[config.mk]
export PLATFORM = asap7
export DESIGN_NAME = fifo_stream_reader
export DESIGN_NICKNAME = d
export VERILOG_FILES = /design/src/rtl/fifo_pkg.sv /design/src/rtl/stream_skid_buf.sv /design/src/rtl/fifo_stream_reader.sv
export SDC_FILE = /design/constraint.sdc
export NUM_CORES = 1
export LEC_CHECK = 0
export BUFFER_PORTS_ARGS = -buffer_cell BUFx4_ASAP7_75t_R
export CELL_PAD_IN_SITES_DETAIL_PLACEMENT = 1
export CELL_PAD_IN_SITES_GLOBAL_PLACEMENT = 1
export CORE_ASPECT_RATIO = 1.2
export CORE_MARGIN = 1.2
export CORE_UTILIZATION = 38
export CORNER = BC
export CTS_CLUSTER_DIAMETER = 25
export CTS_CLUSTER_SIZE = 8
export DETAILED_ROUTE_END_ITERATION = 6
export PLACE_DENSITY = 0.78
export SYNTH_ARGS = -nofsm -noshare
export SYNTH_HDL_FRONTEND = slang
export SYNTH_SLANG_ARGS = --single-unit
[constraint.sdc]
# times in ps, capacitances in fF
create_clock -name clk -period 220 [get_ports clk]
set_clock_uncertainty 10 [all_clocks]
set_input_delay 22 -clock clk [delete_from_list [all_inputs] [get_ports clk]]
set_output_delay 22 -clock clk [all_outputs]
set_load 2 [all_outputs]
[src/rtl/fifo_pkg.sv]
// Shared types and defaults for the FIFO read-side stream adapters.
package fifo_pkg;

  localparam int unsigned FIFO_DATA_W = 8;

  // One stream beat as seen by a consumer: payload plus frame marker.
  typedef struct packed {
    logic [FIFO_DATA_W-1:0] data;
    logic                   last;
  } stream_beat_t;

endpackage

[src/rtl/stream_skid_buf.sv]
// Two-entry output buffer: words pushed at the tail, presented from the head
// as a registered valid/data pair until the consumer pops them.
module stream_skid_buf
  import fifo_pkg::*;
#(
  parameter int unsigned WIDTH = FIFO_DATA_W
) (
  input  logic             clk,
  input  logic             rst,
  input  logic             in_push,
  input  logic [WIDTH-1:0] in_data,
  input  logic             out_ready,
  output logic             out_valid,
  output logic [WIDTH-1:0] out_data,
  output logic [1:0]       occ
);

  logic [WIDTH-1:0] mem_q [2];
  logic [WIDTH-1:0] mem_d [2];
  logic             head_q, head_d;
  logic             tail_q, tail_d;
  logic [1:0]       occ_q, occ_d;
  logic             valid_q, valid_d;
  logic [WIDTH-1:0] data_q, data_d;
  logic             pop;

  always_comb begin
    pop    = valid_q && out_ready;
    mem_d  = mem_q;
    if (in_push) begin
      mem_d[tail_q] = in_data;
    end
    head_d  = head_q ^ pop;
    tail_d  = tail_q ^ in_push;
    occ_d   = occ_q + {1'b0, in_push} - {1'b0, pop};
    // Outputs are registered from the post-update view so a word captured
    // into an empty buffer is visible on the very next cycle.
    valid_d = (occ_d != 2'd0);
    data_d  = mem_d[head_d];
  end

  genvar gi;
  generate
    for (gi = 0; gi < 2; gi++) begin : g_entry
      always_ff @(posedge clk or posedge rst) begin
        if (rst) begin
          mem_q[gi] <= '0;
        end else begin
          mem_q[gi] <= mem_d[gi];
        end
      end
    end
  endgenerate

  always_ff @(posedge clk or posedge rst) begin
    if (rst) begin
      head_q  <= 1'b0;
      tail_q  <= 1'b0;
      occ_q   <= 2'd0;
      valid_q <= 1'b0;
      data_q  <= '0;
    end else begin
      head_q  <= head_d;
      tail_q  <= tail_d;
      occ_q   <= occ_d;
      valid_q <= valid_d;
      data_q  <= data_d;
    end
  end

  assign out_valid = valid_q;
  assign out_data  = data_q;
  assign occ       = occ_q;

endmodule

[src/rtl/fifo_stream_reader.sv]
// Pops a synchronous FIFO ahead of demand and re-presents its words as a
// full-rate valid/ready stream framed every BURST_LEN beats.
module fifo_stream_reader
  import fifo_pkg::*;
#(
  parameter  int unsigned DATA_WIDTH = FIFO_DATA_W,
  parameter  int unsigned BURST_LEN  = 4,
  localparam int unsigned CNT_W      = $clog2(BURST_LEN) + 1
) (
  input  logic                  clk,
  input  logic                  rst,
  input  logic                  fifo_empty,
  input  logic [DATA_WIDTH-1:0] fifo_rdata,
  output logic                  fifo_rd_en,
  output logic                  out_valid,
  input  logic                  out_ready,
  output logic [DATA_WIDTH-1:0] out_data,
  output logic                  out_last,
  output logic [CNT_W-1:0]      beat_cnt
);

  localparam logic [CNT_W-1:0] LAST_IDX = CNT_W'(BURST_LEN - 1);

  logic             pend_q, pend_d;
  logic [CNT_W-1:0] beat_cnt_q, beat_cnt_d;
  logic [1:0]       occ;
  logic [2:0]       inflight;
  logic             pop;

  stream_skid_buf #(
    .WIDTH(DATA_WIDTH)
  ) u_buf (
    .clk      (clk),
    .rst      (rst),
    .in_push  (pend_q),
    .in_data  (fifo_rdata),
    .out_ready(out_ready),
    .out_valid(out_valid),
    .out_data (out_data),
    .occ      (occ)
  );

  always_comb begin
    pop = out_valid && out_ready;
    // Count the word still in flight from the FIFO and credit a same-cycle
    // pop, so the buffer never overfills yet never starves the stream.
    inflight   = {1'b0, occ} + {2'b00, pend_q} - {2'b00, pop};
    fifo_rd_en = !fifo_empty && (inflight < 3'd2);
    pend_d     = fifo_rd_en;
    beat_cnt_d = beat_cnt_q;
    if (pop) begin
      beat_cnt_d = (beat_cnt_q == LAST_IDX) ? '0 : beat_cnt_q + CNT_W'(1);
    end
    out_last = out_valid && (beat_cnt_q == LAST_IDX);
  end

  always_ff @(posedge clk or posedge rst) begin
    if (rst) begin
      pend_q     <= 1'b0;
      beat_cnt_q <= '0;
    end else begin
      pend_q     <= pend_d;
      beat_cnt_q <= beat_cnt_d;
    end
  end

  assign beat_cnt = beat_cnt_q;

endmodule
[asap7_excerpts/config.mk]
# Excerpt of asap7/config.mk
# The design's config.mk overrides what is set with ?=.
export DONT_USE_CELLS          = *x1p*_ASAP7* *xp*_ASAP7*
export DONT_USE_CELLS          += SDF* ICG*
export IO_PLACER_H             ?= M4
export IO_PLACER_V             ?= M5
export MIN_ROUTING_LAYER       ?= M2
export MIN_CLK_ROUTING_LAYER   ?= M4
export MAX_ROUTING_LAYER       ?= M7
[asap7_excerpts/tech.lef]
# Excerpt of asap7/lef/asap7_tech_1x_201209.lef
LAYER M2
  TYPE ROUTING ;
  DIRECTION HORIZONTAL ;
  WIDTH 0.018 ;
  PITCH 0.045 0.036 ;
END M2
LAYER M3
  TYPE ROUTING ;
  DIRECTION VERTICAL ;
  PITCH 0.036 ;
  WIDTH 0.018 ;
END M3
LAYER M4
  TYPE ROUTING ;
  DIRECTION HORIZONTAL ;
  PITCH 0.048 ;
  WIDTH 0.024 ;
END M4
LAYER M5
  TYPE ROUTING ;
  DIRECTION VERTICAL ;
  PITCH 0.048 ;
  WIDTH 0.024 ;
END M5
LAYER M6
  TYPE ROUTING ;
  DIRECTION HORIZONTAL ;
  PITCH 0.064 ;
  WIDTH 0.032 ;
END M6
LAYER M7
  TYPE ROUTING ;
  DIRECTION VERTICAL ;
  PITCH 0.064 ;
  WIDTH 0.032 ;
  TYPE ROUTING ;
  DIRECTION VERTICAL ;
END M7
# Excerpt of asap7/lef/asap7sc7p5t_28_R_1x_220121a.lef
SITE asap7sc7p5t
  CLASS CORE ;
  SIZE 0.054 BY 0.270 ;
END asap7sc7p5t
[asap7_excerpts/setRC.tcl]
# Excerpt of asap7/setRC.tcl
# Resistance in kohm and capacitance in fF, per um of wire. Final timing uses extracted values instead.
set_layer_rc -layer M2 -resistance 4.62311E-02 -capacitance 1.84542E-01
set_layer_rc -layer M3 -resistance 3.63251E-02 -capacitance 1.53955E-01
set_layer_rc -layer M4 -resistance 2.03083E-02 -capacitance 1.89434E-01
set_layer_rc -layer M5 -resistance 1.93005E-02 -capacitance 1.71593E-01
set_layer_rc -layer M6 -resistance 1.18619E-02 -capacitance 1.76146E-01
set_layer_rc -layer M7 -resistance 1.25311E-02 -capacitance 1.47030E-01
set_wire_rc -signal -resistance 3.23151E-02 -capacitance 1.73323E-01
set_wire_rc -clock -resistance 5.13971E-02 -capacitance 1.44549E-01
[asap7_excerpts/cells.lib]
/* Excerpt of the cell library that the flow read, with its values unchanged. It holds, for a
   selection of cell families, the type with the most instances after synthesis of run 1. Some cells
   of the worst setup path after layout of run 1 are included. Some of that path's arcs have their
   delay table, with only the index points near the path's slews and loads. Of an arc's conditions,
   only those that set its delay on the path are kept. The other tables are samples, cut to their
   first index points. All files have the units and conditions of the first. Everything else is left
   out. */
/* asap7/lib/NLDM/asap7sc7p5t_AO_RVT_FF_nldm_211120.lib.gz */
library (asap7sc7p5t_AO_RVT_FF_nldm_211120) {
  delay_model : table_lookup;
  capacitive_load_unit (1,ff);
  leakage_power_unit : "1pW";
  time_unit : "1ps";
  voltage_unit : "1V";
  nom_temperature : 0;
  nom_voltage : 0.77;
  operating_conditions (PVT_0P77V_0C) {
    process : 1;
    temperature : 0;
    voltage : 0.77;
  }
  lu_table_template (delay_template_7x7_x1) {
    variable_1 : input_net_transition;
    variable_2 : total_output_net_capacitance;
  }
  power_lut_template (power_template_7x7_x1) {
    variable_1 : input_transition_time;
    variable_2 : total_output_net_capacitance;
  }
  cell (AO21x1_ASAP7_75t_R) {
    area : 0.08748;
    leakage_power () {
      value : 82.0151;
    }
    pin (Y) {
      direction : output;
      function : "(A1 * A2) + (B)";
      max_capacitance : 46.08;
      internal_power () {
        related_pin : "B";
        when : "(!A1 * !A2)";
        rise_power (power_template_7x7_x1) {
          index_1 ("5, 10");
          index_2 ("0.72, 1.44");
          values ( \
            "0.124563, 0.130423", \
            "0.118582, 0.123404" \
          );
        }
      }
    }
    pin (A1) {
      direction : input;
      capacitance : 0.620008;
      rise_capacitance : 0.620008;
      fall_capacitance : 0.611597;
    }
    pin (A2) {
      direction : input;
      capacitance : 0.634173;
      rise_capacitance : 0.634173;
      fall_capacitance : 0.634001;
    }
    pin (B) {
      direction : input;
      capacitance : 0.634463;
      rise_capacitance : 0.626818;
      fall_capacitance : 0.634463;
    }
  }
  cell (AO221x1_ASAP7_75t_R) {
    area : 0.1458;
    pin (Y) {
      direction : output;
      function : "(A1 * A2) + (B1 * B2) + (C)";
      max_capacitance : 46.08;
      timing () {
        related_pin : "A2";
        timing_sense : positive_unate;
        timing_type : combinational;
        when : "(A1 * !B1 * !B2 * !C)";
        cell_rise (delay_template_7x7_x1) {
          index_1 ("5, 10, 20");
          index_2 ("0.72, 1.44, 2.88");
          values ( \
            "19.7361, 22.3034, 26.6844", \
            "20.6938, 23.2567, 27.6454", \
            "22.6326, 25.187, 29.551" \
          );
        }
      }
    }
    pin (A1) {
      direction : input;
      capacitance : 0.524398;
      rise_capacitance : 0.51688;
      fall_capacitance : 0.524398;
    }
    pin (A2) {
      direction : input;
      capacitance : 0.490212;
      rise_capacitance : 0.487368;
      fall_capacitance : 0.490212;
    }
    pin (B1) {
      direction : input;
      capacitance : 0.570435;
      rise_capacitance : 0.570421;
      fall_capacitance : 0.570435;
    }
    pin (B2) {
      direction : input;
      capacitance : 0.537586;
      rise_capacitance : 0.537586;
      fall_capacitance : 0.532511;
    }
    pin (C) {
      direction : input;
      capacitance : 0.534412;
      rise_capacitance : 0.526688;
      fall_capacitance : 0.534412;
    }
  }
}
/* asap7/lib/NLDM/asap7sc7p5t_INVBUF_RVT_FF_nldm_220122.lib.gz */
library (asap7sc7p5t_INVBUF_RVT_FF_nldm_211120) {
  lu_table_template (delay_template_7x7_x1) {
    variable_1 : input_net_transition;
    variable_2 : total_output_net_capacitance;
  }
  cell (BUFx4f_ASAP7_75t_R) {
    area : 0.11664;
    pin (Y) {
      direction : output;
      function : "A";
      max_capacitance : 184.32;
      timing () {
        related_pin : "A";
        timing_sense : positive_unate;
        timing_type : combinational;
        cell_fall (delay_template_7x7_x1) {
          index_1 ("10, 20");
          index_2 ("2.88, 5.76, 11.52");
          values ( \
            "14.5053, 16.6978, 20.4654", \
            "17.5658, 19.7144, 23.497" \
          );
        }
      }
    }
    pin (A) {
      direction : input;
      capacitance : 1.08995;
      rise_capacitance : 1.08995;
      fall_capacitance : 1.08939;
    }
  }
  cell (INVx1_ASAP7_75t_R) {
    area : 0.04374;
    leakage_power () {
      value : 32.6162;
    }
    pin (Y) {
      direction : output;
      function : "!A";
      max_capacitance : 46.08;
    }
    pin (A) {
      direction : input;
      capacitance : 0.683716;
      rise_capacitance : 0.683678;
      fall_capacitance : 0.683716;
    }
  }
  cell (INVx2_ASAP7_75t_R) {
    area : 0.05832;
    pin (Y) {
      direction : output;
      function : "!A";
      max_capacitance : 92.16;
      timing () {
        related_pin : "A";
        timing_sense : negative_unate;
        timing_type : combinational;
        cell_rise (delay_template_7x7_x1) {
          index_1 ("20, 40");
          index_2 ("1.44, 2.88, 5.76");
          values ( \
            "8.25895, 11.2629, 15.8389", \
            "10.978, 14.9511, 21.1601" \
          );
        }
      }
    }
    pin (A) {
      direction : input;
      capacitance : 1.32045;
      rise_capacitance : 1.31949;
      fall_capacitance : 1.32045;
    }
  }
}
/* asap7/lib/NLDM/asap7sc7p5t_SIMPLE_RVT_FF_nldm_211120.lib.gz */
library (asap7sc7p5t_SIMPLE_RVT_FF_nldm_250407) {
  lu_table_template (delay_template_7x7) {
    variable_1 : input_net_transition;
    variable_2 : total_output_net_capacitance;
  }
  cell (AND2x4_ASAP7_75t_R) {
    area : 0.1458;
    pin (Y) {
      direction : output;
      function : "(A * B)";
      max_capacitance : 184.32;
      timing () {
        related_pin : "A";
        timing_sense : positive_unate;
        timing_type : combinational;
        cell_rise (delay_template_7x7) {
          index_1 ("10, 20");
          index_2 ("2.88, 5.76");
          values ( \
            "15.1338, 17.6328", \
            "16.8354, 19.3491" \
          );
        }
      }
    }
    pin (A) {
      direction : input;
      capacitance : 1.12829;
      rise_capacitance : 1.12829;
      fall_capacitance : 1.10568;
    }
    pin (B) {
      direction : input;
      capacitance : 1.0873;
      rise_capacitance : 1.08537;
      fall_capacitance : 1.0873;
    }
  }
  cell (NOR2x1_ASAP7_75t_R) {
    area : 0.08748;
    pin (Y) {
      direction : output;
      function : "(!A * !B)";
      max_capacitance : 46.08;
      timing () {
        related_pin : "B";
        timing_sense : negative_unate;
        timing_type : combinational;
        cell_fall (delay_template_7x7) {
          index_1 ("10, 20");
          index_2 ("1.44, 2.88");
          values ( \
            "9.07232, 12.5792", \
            "11.4265, 15.6103" \
          );
        }
      }
    }
    pin (A) {
      direction : input;
      capacitance : 1.08944;
      rise_capacitance : 1.05275;
      fall_capacitance : 1.08944;
    }
    pin (B) {
      direction : input;
      capacitance : 1.10419;
      rise_capacitance : 1.10419;
      fall_capacitance : 1.10223;
    }
  }
}
/* asap7/lib/NLDM/asap7sc7p5t_SEQ_RVT_FF_nldm_220123.lib */
library (asap7sc7p5t_SEQ_RVT_FF_nldm_220123) {
  lu_table_template (delay_template_7x7) {
    variable_1 : input_net_transition;
    variable_2 : total_output_net_capacitance;
  }
  power_lut_template (passive_power_template_7x1) {
    variable_1 : input_transition_time;
  }
  cell (DFFASRHQNx1_ASAP7_75t_R) {
    area : 0.37908;
    leakage_power () {
      value : 190.671;
    }
    pin (QN) {
      direction : output;
      function : "IQN";
      max_capacitance : 46.08;
      timing () {
        related_pin : "CLK";
        timing_sense : non_unate;
        timing_type : rising_edge;
        cell_fall (delay_template_7x7) {
          index_1 ("20, 40, 80");
          index_2 ("0.72, 1.44, 2.88");
          values ( \
            "40.8568, 44.7739, 51.0991", \
            "45.0069, 48.9207, 55.2367", \
            "50.5199, 54.4289, 60.7485" \
          );
        }
      }
    }
    pin (CLK) {
      direction : input;
      capacitance : 0.503152;
      rise_capacitance : 0.503152;
      fall_capacitance : 0.502958;
      internal_power () {
        when : "(!D * !RESETN * !SETN * !QN)";
        rise_power (passive_power_template_7x1) {
          index_1 ("5, 10, 20");
          values ( \
            "0.3345, 0.32966, 0.324972" \
          );
        }
      }
    }
    pin (D) {
      direction : input;
      capacitance : 0.623429;
      rise_capacitance : 0.623429;
      fall_capacitance : 0.620511;
    }
    pin (RESETN) {
      direction : input;
      capacitance : 0.802909;
      rise_capacitance : 0.802909;
      fall_capacitance : 0.800303;
    }
    pin (SETN) {
      direction : input;
      capacitance : 1.16446;
      rise_capacitance : 1.16211;
      fall_capacitance : 1.16446;
    }
    ff (IQN,IQNN) {
      clear : "!SETN";
      clocked_on : "CLK";
      next_state : "!D";
      preset : "!RESETN";
    }
  }
}
======== Use of the excerpt's cells after synthesis of run 1 ========
cells by type
  library cell                   count  area of all instances (µm²)
  DFFASRHQNx1                    33     12.510
  INVx1                          31     1.356
  AO21x1                         19     1.662
  NOR2x1                         12     1.050
  INVx2                          3      0.175
  AO221x1                        1      0.146
  types not in the excerpt (21)  81     9.258
  all cells                      180    26.157

======== Slew, load and delay along the final worst setup path of run 1 ========
With extracted wires. A load is pins plus wire; the timer also models wire resistance, so a delay can differ from the table's value at that load.
launch
  kind .................................... register to output
  launch clock arrival .................... 37.1 ps
arcs
  library cell  pins       edges         wire delay to the input (ps)  slew at the input (ps)  output load (fF)  arc delay (ps)  output arrival (ps)
  DFFASRHQNx1   CLK -> QN  rise -> fall  0.0                           21.4                    2.21              48.4            85.4
  INVx2         A -> Y     fall -> rise  0.2                           23.9                    2.27              10.5            96.2
  AND2x4        A -> Y     rise -> rise  0.3                           13.0                    3.85              16.3            112.8
  AND3x1        C -> Y     rise -> rise  0.5                           10.1                    1.32              19.9            133.2
  AO221x1       A2 -> Y    rise -> rise  0.1                           13.3                    1.32              23.4            156.7
  NOR2x1        B -> Y     rise -> fall  0.1                           13.8                    2.04              11.5            168.4
  BUFx4f        A -> Y     fall -> fall  0.2                           14.5                    2.41              15.5            184.0
at the end point
  arrival ................................. 184.3 ps
  data required time ...................... 188.0 ps
  slack ................................... 3.7 ps

==> results of run 1 <==
[stage by stage]
step	utilization	cells	hold slack [ps]
after CTS	0.504	319	2.23
after detailed placement	0.474	298	26.6
after global routing	0.507	321	1.56
final	0.507	321	0.00426
after global placement	0.474	298	26.2
after floorplan	-	212	13.5
[routing by layer]
| metal | vias up | GRT usage |
|---|---|---|
| M1 | 722 | - |
| M3 | 68 | 0.123 |
| M4 | 20 | 0.0171 |
| M7 | - | 0 |
| M5 | 2 | 0.0236 |
| M6 | 0 | 0 |
| M2 | 1078 | 0.107 |
[flip-flops by register name, indices dropped and copies added, names as in the netlist]
name / cells
u_buf.mem_q: 16
u_buf.out_data: 8
beat_cnt: 3
u_buf.occ: 2
pend_q: 1
u_buf.head_q: 1
u_buf.out_valid: 1
u_buf.tail_q: 1
[worst register-to-register path: cells and delay by family (launching register included)]
family | cells | stage delay, ps
compound gates | 3 | 40
buf+inv | 3 | 48
flops | 1 | 48
simple gates | 1 | 31
[final timing paths]
path | end | slack (ps) | cells after the start
max in group asynchronous | pend_q$_DFF_PP0_ | 178 | 3
min in group clk | u_buf.mem_q[6]$_DFF_PP0_ | 3 | 3
max | fifo_rd_en | 4 | 6
max reg2reg | u_buf.out_data[5]$_DFF_PP0_ | 31 | 7
min | u_buf.out_data[0]$_DFF_PP0_ | 0.004 | 3
min reg2reg | beat_cnt[2]$_DFFE_PP0P_ | 38 | 2
[power by group]
group / total [mW] / switching [mW] / leakage (nW) / internal, mW
logic: 0.747 / 0.368 / 11.0 / 0.379
clock network: 0.180 / 0.0780 / 0.750 / 0.102
registers: 0.448 / 0.0757 / 3.77 / 0.372
total: 1.37 / 0.522 / 15.5 / 0.853
[timing repair]
item	4_1_cts	5_1_grt
hold buffers	11	0
setup endpoints to repair	1	1
pin swaps	1	1
hold endpoints to repair	12	0
cloned	0	0
resized for setup	2	1
setup buffers	2	2
[final cells by class]
class / instances / area, um2
clock buffers: 8 / 0.948
fillers: 464 / 33.0
inverters: 34 / 1.53
multi-input cells: 100 / 11.2
flip-flops and latches: 33 / 12.5
well taps: 66 / 1.92
tie cells: 33 / 1.44
repair buffers: 47 / 4.36
[placed cells by master (no fill, tap or decap), types with 2 or more instances in the layout]
cell type / synthesis / final
AO21x1: 19 / 19
XNOR2x2: 4 / 4
BUFx8: 0 / 2
AO32x1: 8 / 8
BUFx3: 0 / 10
AOI21x1: 9 / 9
OA21x2: 3 / 3
BUFx4: 0 / 24
BUFx4f: 0 / 2
NOR2x1: 12 / 12
AND3x1: 7 / 7
BUFx2: 11 / 16
AOI22x1: 6 / 6
AND2x2: 4 / 3
DFFASRHQNx1: 33 / 33
OAI21x1: 2 / 2
AND4x1: 8 / 8
OA31x2: 6 / 6
OR3x1: 4 / 4
INVx1: 31 / 31
TIEHIx1: 1 / 33
INVx2: 3 / 3
[logic make-up after synthesis]
logic type	after synthesis	share of synthesized area
AND/OR/NAND/NOR	40	0.142
buffers and inverters	46	0.0948
XOR/XNOR	5	0.0307
flip-flops	33	0.478
AO/OA/AOI/OAI	55	0.253
other	1	0.00167
==> reports/qor.txt, run 1 <==
WORST SETUP PATH
-------------------------------------------------------------------------------------------------
Maximum single-stage delay on the critical path                                             48 ps
Launching element of the worst setup path                                            u_buf.out_valid$_DFF_PP0_
Crit path max fanout                                                                            5
Sum of buffers and inverters on the critical path                                               2
Sequence of cells on the critical path                                               INVx2 > AND2x4 > AND3x1 > AO221x1 > NOR2x1 > BUFx4f
Endpoint arrival time on the critical path                                                 184 ps
Element type at the critical path end                                                  output pin
WS Path Type                                                                              reg2out
Required time at the endpoint of the critical path                                         188 ps
Startpoint Class                                                                        flip-flop
Family of cells with the greatest summed delay on the critical path                    flip-flops
Standard cell with the maximum stage delay on the critical path                       DFFASRHQNx1
Startpoint of the lowest-slack register-to-register path                             u_buf.out_valid$_DFF_PP0_

FLOORPLANNING
-------------------------------------------------------------------------------------------------
Die Outline Area                                                                          115 um2
Std-Cell Rows                                                                                  33
I/O pin count                                                                                  26
Placeable core area                                                                      66.9 um2
Die Y-Extent                                                                              11.5 um
Initial cell density of the core                                                            0.391
Die W                                                                                     9.97 um

CTS
-------------------------------------------------------------------------------------------------
Clock sink count                                                                               33
TritonCTS clock tree                                                                        built
Htree depth                                                                                     2
Clock latency reported for the late side of the worst-skew pair                             37 ps
Cts bufs inserted                                                                               5
Root buffer selected by CTS                                                                 BUFx2
Clock Pin Slew Worst Setup and Hold Paths                                                   24 ps
Clock buffer depth                                                                              2

ROUTING
-------------------------------------------------------------------------------------------------
Number of vias in the routed layout                                                          1890
Total iterations of the first detailed-routing run                                              4
Length of routed M4 wiring                                                                  22 um
Detail-routed net length per standard cell                                                1.56 um
Number of violations reported at the end of detailed-routing iteration 0                       44
Sum of routed wire segments on M2                                                          182 um
Post-detailed-routing wire length                                                          502 um
M3 routed wirelength                                                                       275 um
Drc violations                                                                                  0
Remaining antenna violation count after routing                                                 0
Per-cell via count in the routed design                                                      5.89

YOSYS
-------------------------------------------------------------------------------------------------
Mean cell area of the mapped netlist                                                    0.145 um2
Sequential element share of the synthesized area                                            0.478
Cell types occupying the most area after synthesis                                   DFFASRHQNx1, AO21x1, INVx1, OA31x2, AOI21x1
Top post-synthesis cells by count                                                    DFFASRHQNx1, INVx1, AO21x1, NOR2x1, BUFx2
Asr flop ratio synth                                                                         1.00
Yosys reg bits                                                                                 33
Cell taking the most area after synthesis                                             DFFASRHQNx1
Dominant synthesized flop cell                                                        DFFASRHQNx1
Most numerous cell in the Yosys netlist                                               DFFASRHQNx1
Area share of the leading cell type in the synthesized netlist                              0.478
Number of distinct library cell variants in the gate-level netlist after synthesis             27
Synth warnings                                                                                  1
Gate count after technology mapping                                                           180
Synthesized area                                                                         26.2 um2

PWR
-------------------------------------------------------------------------------------------------
P per Cell Area                                                                      40600 nW/um2
Leakage dissipation                                                                       15.5 nW
Maximum vdd drop                                                                          7.02 mV
Power Total                                                                               1.37 mW

FINISH
-------------------------------------------------------------------------------------------------
Proportion of layout cells with a drive suffix above 1                                      0.314
Count of antenna diodes in the layout                                                           0
Area Overhead vs Synth                                                                      29.6%
Post-route cell area                                                                     33.9 um2
Net count, final                                                                              266

PLACED DESIGN
-------------------------------------------------------------------------------------------------
IO Port Bufs                                                                                   25
Setup slack at placement                                                                  30.4 ps
Placed instance area                                                                     31.7 um2
Weighted congestion reported at the end of routability-driven placement                     0.510
Post-detail-place hpwl                                                                     349 um

OUTCOME
-------------------------------------------------------------------------------------------------
Run status                                                                           complete, no violations

TIMING
-------------------------------------------------------------------------------------------------
Transition time at the pin with the least slew margin                                     76.5 ps
RSZ-0062 raised after global routing                                                          yes
Final Cycle Share                                                                           0.983
Sum of negative setup slack                                                                  0 ps
Min Tclk post-route                                                                        216 ps
Fin. Hold Viols                                                                                 0
Number of max-slew violations in the final report                                               0
Setup WS post-layout                                                                      3.75 ps
Fmax achieved                                                                            4620 MHz
Final setup vio count                                                                           0
Relative slew slack                                                                         0.761

GRT
-------------------------------------------------------------------------------------------------
Largest net degree at the start of global routing                                              34
Via count of the first global-routing pass                                                   1821
Global route overflow                                                                           0
Total Routing Usage GR                                                                     0.0559
First-pass GRT wire length                                                                 831 um

JOB
-------------------------------------------------------------------------------------------------
Max-capacitance violation count                                                                 0

MIN PATH
-------------------------------------------------------------------------------------------------
Class of the tightest hold or removal check                                              in2async

No activity file was read; power rests on OpenSTA's default activity.
==> run 2: changes to the inputs <==
--- a/config.mk
+++ b/config.mk
@@ -18,4 +18,6 @@
 export PLACE_DENSITY = 0.78
 export SYNTH_ARGS = -nofsm -noshare
 export SYNTH_HDL_FRONTEND = slang
+export SYNTH_HIERARCHICAL = 1
+export SYNTH_MINIMUM_KEEP_SIZE = 0
 export SYNTH_SLANG_ARGS = --single-unit
==> run 2 against run 1 <==
Utilization decreased by 1.1 points. Worst hold slack gained 3.1 ps. Non-clock buffer count is 3 lower.
==> reports/qor.txt, run 2 <==
OUTCOME
-------------------------------------------------------------------------------------------------
Run status                                                                           complete, no violations

PWR
-------------------------------------------------------------------------------------------------
Power Total                                                                               1.34 mW   -2.4%
Pint                                                                                       833 uW   -2.3%
Net switching power                                                                        509 uW   -2.4%
P per Cell Area                                                                      40500 nW/um2   -0.12%
Maximum vdd drop                                                                          6.97 mV   -0.66%
Relative contribution of the clock network to total power                                   0.097   -0.034
Logic gate share of total power                                                             0.570   +0.026
Fraction of power spent switching nets                                                      0.379   about the same
Fraction of power consumed by sequential logic                                              0.333   +0.007
Leakage dissipation                                                                       15.7 nW   +0.94%

YOSYS
-------------------------------------------------------------------------------------------------
Sequential element share of the synthesized area                                            0.480   +0.00214
Cell types occupying the most area after synthesis                                   DFFASRHQNx1, INVx1, AO21x1, AOI21x1, AO32x1
Number of distinct library cell variants in the gate-level netlist after synthesis             27   unchanged
Most numerous cell in the Yosys netlist                                               DFFASRHQNx1
Dominant synthesized flop cell                                                        DFFASRHQNx1
Area share of the leading cell type in the synthesized netlist                              0.480   +0.00214
Synth warnings                                                                                 33   +32
Asr flop ratio synth                                                                         1.00   unchanged
Top post-synthesis cells by count                                                    DFFASRHQNx1, INVx1, AO21x1
Synthesized area                                                                         26.0 um2   -0.45%
Yosys reg bits                                                                                 33   unchanged
Mean cell area of the mapped netlist                                                    0.142 um2   -2.6%
Gate count after technology mapping                                                           184   +2.2%
Cell taking the most area after synthesis                                             DFFASRHQNx1

JOB
-------------------------------------------------------------------------------------------------
Max-capacitance violation count                                                                 0   unchanged

FINISH
-------------------------------------------------------------------------------------------------
Largest register FFs                                                                           16   unchanged
Net count, final                                                                              268   +0.75%
Share of the core filled with cells in the final layout                                     0.496   -0.0113
Number of fill cells in the layout                                                            476   +2.6%
Post-route cell area                                                                     33.1 um2   -2.2%
Commonest cells after routing, fill and taps aside                                   DFFASRHQNx1, TIEHIx1, INVx1, BUFx4, BUFx2
Area Overhead vs Synth                                                                      27.3%
Count of antenna diodes in the layout                                                           0   unchanged
Most flops, register                                                                  u_buf/mem_q
Proportion of layout cells with a drive suffix above 1                                      0.355   +0.0417

CTS
-------------------------------------------------------------------------------------------------
Root buffer selected by CTS                                                                 BUFx2
Cts bufs inserted                                                                               5   unchanged
Clock buffer depth                                                                              2   unchanged
Clock sink count                                                                               33   unchanged
Htree depth                                                                                     2   unchanged
TritonCTS clock tree                                                                        built
Clock Pin Slew Worst Setup and Hold Paths                                                   22 ps   -2 ps
Clock latency reported for the late side of the worst-skew pair                             37 ps   about the same

PLACED DESIGN
-------------------------------------------------------------------------------------------------
Weighted congestion reported at the end of routability-driven placement                     0.499   -2.1%
Setup slack at placement                                                                  24.7 ps   -5.73 ps
Post-detail-place hpwl                                                                     359 um   +2.8%
Placed instance area                                                                     31.4 um2   -0.83%
IO Port Bufs                                                                                   25   unchanged

WORST SETUP PATH
-------------------------------------------------------------------------------------------------
Startpoint of the lowest-slack register-to-register path                             u_buf/out_valid$_DFF_PP0_
Slack of the worst reg-to-reg path                                                          28 ps   -3 ps
Startpoint Class                                                                        flip-flop
Sequence of cells on the critical path                                               INVx2 > NAND2x2 > OA31x2 > OA211x2 > BUFx4
R2R Path End                                                                         u_buf/out_data[6]$_DFF_PP0_
Number of cells traversed by the worst register-to-register path                                5   -2
Crit path max fanout                                                                            5   unchanged
Maximum single-stage delay on the critical path                                             48 ps   about the same
Standard cell with the maximum stage delay on the critical path                       DFFASRHQNx1
Family of cells with the greatest summed delay on the critical path                    flip-flops
WS Path Type                                                                              reg2out
Sum of buffers and inverters on the critical path                                               2   unchanged
CP endpoint                                                                            fifo_rd_en
Required time at the endpoint of the critical path                                         188 ps   about the same
Endpoint arrival time on the critical path                                                 181 ps   -3 ps
Path length in cells of the critical path                                                       5   -1
Launching element of the worst setup path                                            u_buf/out_valid$_DFF_PP0_
Element type at the critical path end                                                  output pin

FLOORPLANNING
-------------------------------------------------------------------------------------------------
Die Y-Extent                                                                              11.5 um   -0.18%
Initial cell density of the core                                                            0.389   -0.00175
I/O pin count                                                                                  26   unchanged
Placeable core area                                                                      66.9 um2   unchanged
Die W                                                                                     9.96 um   -0.17%
Std-Cell Rows                                                                                  33   unchanged
Die Outline Area                                                                          114 um2   -0.35%

TIMING
-------------------------------------------------------------------------------------------------
Min Tclk post-route                                                                        213 ps   -3.24 ps
Transition time at the pin with the least slew margin                                     91.3 ps   +14.8 ps
Fmax achieved                                                                            4690 MHz   +1.5%
Fin. Hold Viols                                                                                 0   unchanged
Final setup vio count                                                                           0   unchanged
Setup WS post-layout                                                                      6.99 ps   +3.24 ps
Number of max-slew violations in the final report                                               0   unchanged
Relative slew slack                                                                         0.715   -0.0463
Final Cycle Share                                                                           0.968   -0.0147
Sum of negative setup slack                                                                  0 ps   unchanged

GRT
-------------------------------------------------------------------------------------------------
Global route overflow                                                                           0   unchanged
Largest net degree at the start of global routing                                              22   -35%
Via count of the first global-routing pass                                                   1866   +2.5%
Total Routing Usage GR                                                                     0.0571   +0.00118
First-pass GRT wire length                                                                 844 um   +1.6%

ROUTING
-------------------------------------------------------------------------------------------------
Post-detailed-routing wire length                                                          506 um   +0.80%
Number of vias in the routed layout                                                          1824   -3.5%
Per-cell via count in the routed design                                                      5.66   -3.8%
Remaining antenna violation count after routing                                                 0   unchanged
Number of violations reported at the end of detailed-routing iteration 0                       29   -34%
Detail-routed net length per standard cell                                                1.57 um   +0.48%
Total iterations of the first detailed-routing run                                              4   unchanged
Drc violations                                                                                  0   unchanged

MIN PATH
-------------------------------------------------------------------------------------------------
Class of the tightest hold or removal check                                              in2async

[run 2: cell count changes after synthesis, sizes merged, moves of 2 or more]
cell   change
NAND2      +4
BUF        -2
OA211      +2
AO21       -3
OA21       +6
INV        +2
OR3        -3
OA31       -5
NOR2       -3
OR2        +7
[run 2: per-layer routing]
metal	part of all wire	wire, um	up-vias	track usage
M2	0.36	183	1024	0.116
M6	0	0	0	0
M1	-	-	717	-
M4	0.051	26	23	0.0157
M7	0	0	-	0
M3	0.54	275	60	0.121
M5	0.042	21	0	0.0241
[run 2: worst min path at each step]
stage / from / end / cells after the start
6_report: rst / beat_cnt[1]$_DFFE_PP0P_ / 4
5_1_grt: rst / pend_q$_DFF_PP0_ / 4
2_1_floorplan: rst / beat_cnt[0]$_DFFE_PP0P_ / 1
3_3_place_gp: rst / beat_cnt[2]$_DFFE_PP0P_ / 2
3_5_place_dp: rst / beat_cnt[2]$_DFFE_PP0P_ / 2
4_1_cts: rst / pend_q$_DFF_PP0_ / 4
[run 2: layout make-up]
cell class	instances	area (um2)	area share
Multi-Input combinational cell	103	10.9	0.330
Tap cell	66	1.92	0.0581
Inverter	36	1.65	0.0497
Sequential cell	33	12.5	0.377
Clock buffer	7	0.612	0.0185
Timing Repair Buffer	44	4.07	0.123
Tie cell	33	1.44	0.0436
[run 2: logic make-up (layout without fill, tap and decap cells)]
| family | Yosys count | after routing | share of synthesized area |
|---|---|---|---|
| AO/OA/AOI/OAI | 53 | 53 | 0.225 |
| XOR/XNOR | 6 | 6 | 0.0370 |
| buffers and inverters | 46 | 87 | 0.0963 |
| flip-flops | 33 | 33 | 0.480 |
| other | 2 | 33 | 0.00336 |
| AND/OR/NAND/NOR | 44 | 44 | 0.158 |
[run 2: metrics by stage]
stage               hold WS (ps)  instances
floorplan                   7.26        215
global placement            27.5        301
detailed placement          27.5        301
CTS                         1.38        319
global route                1.10        322
finish                      3.13        322
[run 2: power groups by stage]
stage	registers, mW	logic [mW]	clock network, mW
6_report	0.447	0.765	0.130
5_1_grt	0.454	0.803	0.139
4_1_cts	0.448	0.753	0.133
3_5_place_dp	0.456	0.742	0
3_3_place_gp	0.454	0.735	0
2_1_floorplan	0.438	0.639	0
[run 2: tightest hold or removal path: stages]
cell,delay [ps]
BUFx2,10
BUFx4,17
BUFx2,13
INVx1,12
[run 2: what timing repair did]
| action | 4_1_cts | 5_1_grt |
|---|---|---|
| pin swaps | 0 | 0 |
| gates cloned | 0 | 0 |
| resized for setup | 0 | 1 |
| hold buffers | 10 | 0 |
| setup buffers | 1 | 3 |
| setup endpoints to repair | 1 | 1 |
| hold endpoints to repair | 25 | 0 |
==> run 3: changes to the inputs <==
--- a/config.mk
+++ b/config.mk
@@ -5,6 +5,7 @@
 export SDC_FILE = /design/constraint.sdc
 export NUM_CORES = 1
 export LEC_CHECK = 0
+export ABC_CLOCK_PERIOD_IN_PS = 220
 export BUFFER_PORTS_ARGS = -buffer_cell BUFx4_ASAP7_75t_R
 export CELL_PAD_IN_SITES_DETAIL_PLACEMENT = 1
 export CELL_PAD_IN_SITES_GLOBAL_PLACEMENT = 1
@@ -15,6 +16,8 @@
 export CTS_CLUSTER_DIAMETER = 25
 export CTS_CLUSTER_SIZE = 8
 export DETAILED_ROUTE_END_ITERATION = 6
+export HOLD_SLACK_MARGIN = 15.0
+export MAX_ROUTING_LAYER = M5
 export PLACE_DENSITY = 0.78
 export SYNTH_ARGS = -nofsm -noshare
 export SYNTH_HDL_FRONTEND = slang
==> run 3 against run 2 <==
Worst setup slack better by 0.56 ps. Wire length up 5.1%. Flip-flop and latch count unchanged. Clock power about the same. Final area up 3.9%. Critical path depth unchanged. Via count up 5.5%. Count of clock-buffer cells in the layout unchanged. Register-to-register slack worse by 9.8 ps. Sequential power about the same. Sequential share of layout area down 1.4 points. Non-clock buffer count up 17. Critical path type unchanged. Critical endpoint unchanged. Largest cell class unchanged.
==> reports/qor.txt, run 3 (synthesized netlist as in run 2, its figures left out) <==
PLACED DESIGN
---------------------------------------------------------------------------------------
Post-detail-place hpwl                                                           375 um   +4.5%
IO Port Bufs                                                                         25   unchanged
Weighted congestion reported at the end of routability-driven placement           0.547   +9.5%

FINISH
---------------------------------------------------------------------------------------
Largest register FFs                                                                 16   unchanged
Commonest cells after routing, fill and taps aside                         DFFASRHQNx1, TIEHIx1, INVx1, BUFx2, BUFx4
Share of the core filled with cells in the final layout                           0.515   +0.0192
Proportion of layout cells with a drive suffix above 1                            0.396   +0.0401
Most flops, register                                                        u_buf/mem_q
Combined area of the multi-input logic cells                                   10.9 um2   unchanged
Reg area                                                                       12.5 um2   unchanged
Number of fill cells in the layout                                                  487   +2.3%
Net count, final                                                                    285   +6.3%
Count of antenna diodes in the layout                                                 0   unchanged
Area Overhead vs Synth                                                            32.2%

CTS
---------------------------------------------------------------------------------------
Clock Pin Slew Worst Setup and Hold Paths                                         21 ps   about the same
Htree depth                                                                           2   unchanged
TritonCTS clock tree                                                              built
Cts bufs inserted                                                                     5   unchanged
Clock latency reported for the late side of the worst-skew pair                   37 ps   about the same
Clock sink count                                                                     33   unchanged
Clock buffer depth                                                                    2   unchanged
Root buffer selected by CTS                                                       BUFx2

ROUTING
---------------------------------------------------------------------------------------
Number of violations reported at the end of detailed-routing iteration 0             17   -41%
Post-detailed-routing wire length                                                532 um   +5.1%
Total iterations of the first detailed-routing run                                    3   -1
M3 routed wirelength                                                             301 um   +9.5%
Drc violations                                                                        0   unchanged
Sum of routed wire segments on M2                                                188 um   +2.7%
Number of vias in the routed layout                                                1924   +5.5%
Length of routed M4 wiring                                                        22 um   -15%
Per-cell via count in the routed design                                            5.68   +0.19%
Remaining antenna violation count after routing                                       0   unchanged
Detail-routed net length per standard cell                                      1.57 um   -0.13%

FLOORPLANNING
---------------------------------------------------------------------------------------
Initial cell density of the core                                                  0.389   unchanged
Die Outline Area                                                                114 um2   unchanged
Die Y-Extent                                                                    11.5 um   unchanged
Placeable core area                                                            66.9 um2   unchanged
Std-Cell Rows                                                                        33   unchanged
Die W                                                                           9.96 um   unchanged
I/O pin count                                                                        26   unchanged

TIMING
---------------------------------------------------------------------------------------
Min Tclk post-route                                                              212 ps   -0.556 ps
Number of max-slew violations in the final report                                     0   unchanged
Relative slew slack                                                               0.710   -0.00518
Fmax achieved                                                                  4710 MHz   +0.26%
Final Cycle Share                                                                 0.966   -0.00253
RSZ-0062 raised after global routing                                                 no
Final setup vio count                                                                 0   unchanged
Fin. Hold Viols                                                                       0   unchanged
Transition time at the pin with the least slew margin                           92.9 ps   +1.66 ps
Sum of negative setup slack                                                        0 ps   unchanged

PWR
---------------------------------------------------------------------------------------
Leakage dissipation                                                             16.6 nW   +5.6%
Fraction of power spent switching nets                                            0.378   -0.00163
Logic gate share of total power                                                   0.578   +0.008
Net switching power                                                              514 uW   +0.99%
Pint                                                                             847 uW   +1.7%
Relative contribution of the clock network to total power                         0.095   -0.002
Fraction of power consumed by sequential logic                                    0.328   -0.005
Maximum vdd drop                                                                6.34 mV   -9.1%
P per Cell Area                                                            39600 nW/um2   -2.4%

MIN PATH
---------------------------------------------------------------------------------------
Startpoint of the lowest-slack hold path                                   fifo_rdata[5]
Class of the tightest hold or removal check                                      in2reg
End of the worst hold path                                                 u_buf/mem_q[13]$_DFF_PP0_
Cell depth of the worst min-delay path                                                4

WORST SETUP PATH
---------------------------------------------------------------------------------------
Required time at the endpoint of the critical path                               188 ps   about the same
Crit path max fanout                                                                  4   -1
R2R Path End                                                               u_buf/out_data[6]$_DFF_PP0_
Endpoint arrival time on the critical path                                       180 ps   about the same
Startpoint Class                                                              flip-flop
Slack of the worst reg-to-reg path                                                18 ps   -10 ps
Element type at the critical path end                                        output pin
Number of cells traversed by the worst register-to-register path                      6   +1
WS Path Type                                                                    reg2out
Startpoint of the lowest-slack register-to-register path                   u_buf/out_valid$_DFF_PP0_

GRT
---------------------------------------------------------------------------------------
Largest net degree at the start of global routing                                    17   -23%
Via count of the first global-routing pass                                         1911   +2.4%
First-pass GRT wire length                                                       866 um   +2.6%
Total Routing Usage GR                                                           0.0766   +0.0195
Global route overflow                                                                 0   unchanged

OUTCOME
---------------------------------------------------------------------------------------
Run status                                                                 complete, no violations

JOB
---------------------------------------------------------------------------------------
Max-capacitance violation count                                                       0   unchanged

[run 3: cell types whose count changed in the layout (fill, tap and decap cells not counted), sizes merged]
| cell | before | now |
|---|---|---|
| BUF | 51 | 68 |
[run 3: metal layers]
layer,global-route usage,up-vias,part of all wire
M6,-,0,0
M2,0.109,1086,0.35
M4,0.0182,22,0.041
M3,0.132,65,0.57
M7,-,-,0
M5,0.0241,0,0.038
M1,-,751,-
[run 3: worst max path at each step]
stage	startpoint	end	slack (ps)	depth (start not counted)
2_1_floorplan	u_buf/out_valid$_DFF_PP0_	u_buf/out_data[3]$_DFF_PP0_	40	6
3_3_place_gp	u_buf/out_valid$_DFF_PP0_	u_buf/out_data[6]$_DFF_PP0_	27	5
3_5_place_dp	u_buf/out_valid$_DFF_PP0_	u_buf/out_data[6]$_DFF_PP0_	25	5
4_1_cts	u_buf/occ[0]$_DFF_PP0_	fifo_rd_en	1	5
5_1_grt	u_buf/occ[0]$_DFF_PP0_	fifo_rd_en	1	5
6_report	u_buf/occ[0]$_DFF_PP0_	fifo_rd_en	8	5
[run 3: through the flow]
stage                     hold slack, ps  std cells  power (mW)  setup slack, ps  cell area (um2)
after CTS                           15.3        332        1.34             1.24             33.8
after global placement              27.6        302        1.19             26.9             31.5
final                               16.2        339        1.36             7.54             34.4
after detailed placement            27.6        302        1.20             25.1             31.5
after floorplan                     7.26        215        1.08             39.7             27.4
after global routing                15.1        339        1.42            0.993             34.4
[run 3: power groups by stage]
stage               combinational, mW  sequential, mW  clock (mW)
floorplan                       0.639           0.438           0
global placement                0.739           0.454           0
detailed placement              0.748           0.456           0
CTS                             0.764           0.447       0.131
global route                    0.826           0.453       0.138
finish                          0.786           0.446       0.129
[run 3: critical path: stages (launching register included)]
cell	delay, ps
DFFASRHQNx1	48
INVx2	11
OR2x2	19
OA31x2	16
OA211x2	28
BUFx4	20
[run 3: layout make-up]
class                      instances  share of cell area
multi-input combinational        103               0.318
sequential                        33               0.363
timing repair buffer              61               0.155
tap                               66              0.0559
inverter                          36              0.0479
tie                               33              0.0419
clock buffer                       7              0.0178
[run 3: timing repair]
| item | 4_1_cts | 5_1_grt |
|---|---|---|
| pin swaps | 0 | 0 |
| cloned | 0 | 0 |
| gates resized for setup | 0 | 1 |
| endpoints found under the setup margin | 1 | 1 |
| setup buffers | 1 | 5 |
| hold buffers | 22 | 2 |
| endpoints found under the hold margin | 45 | 2 |
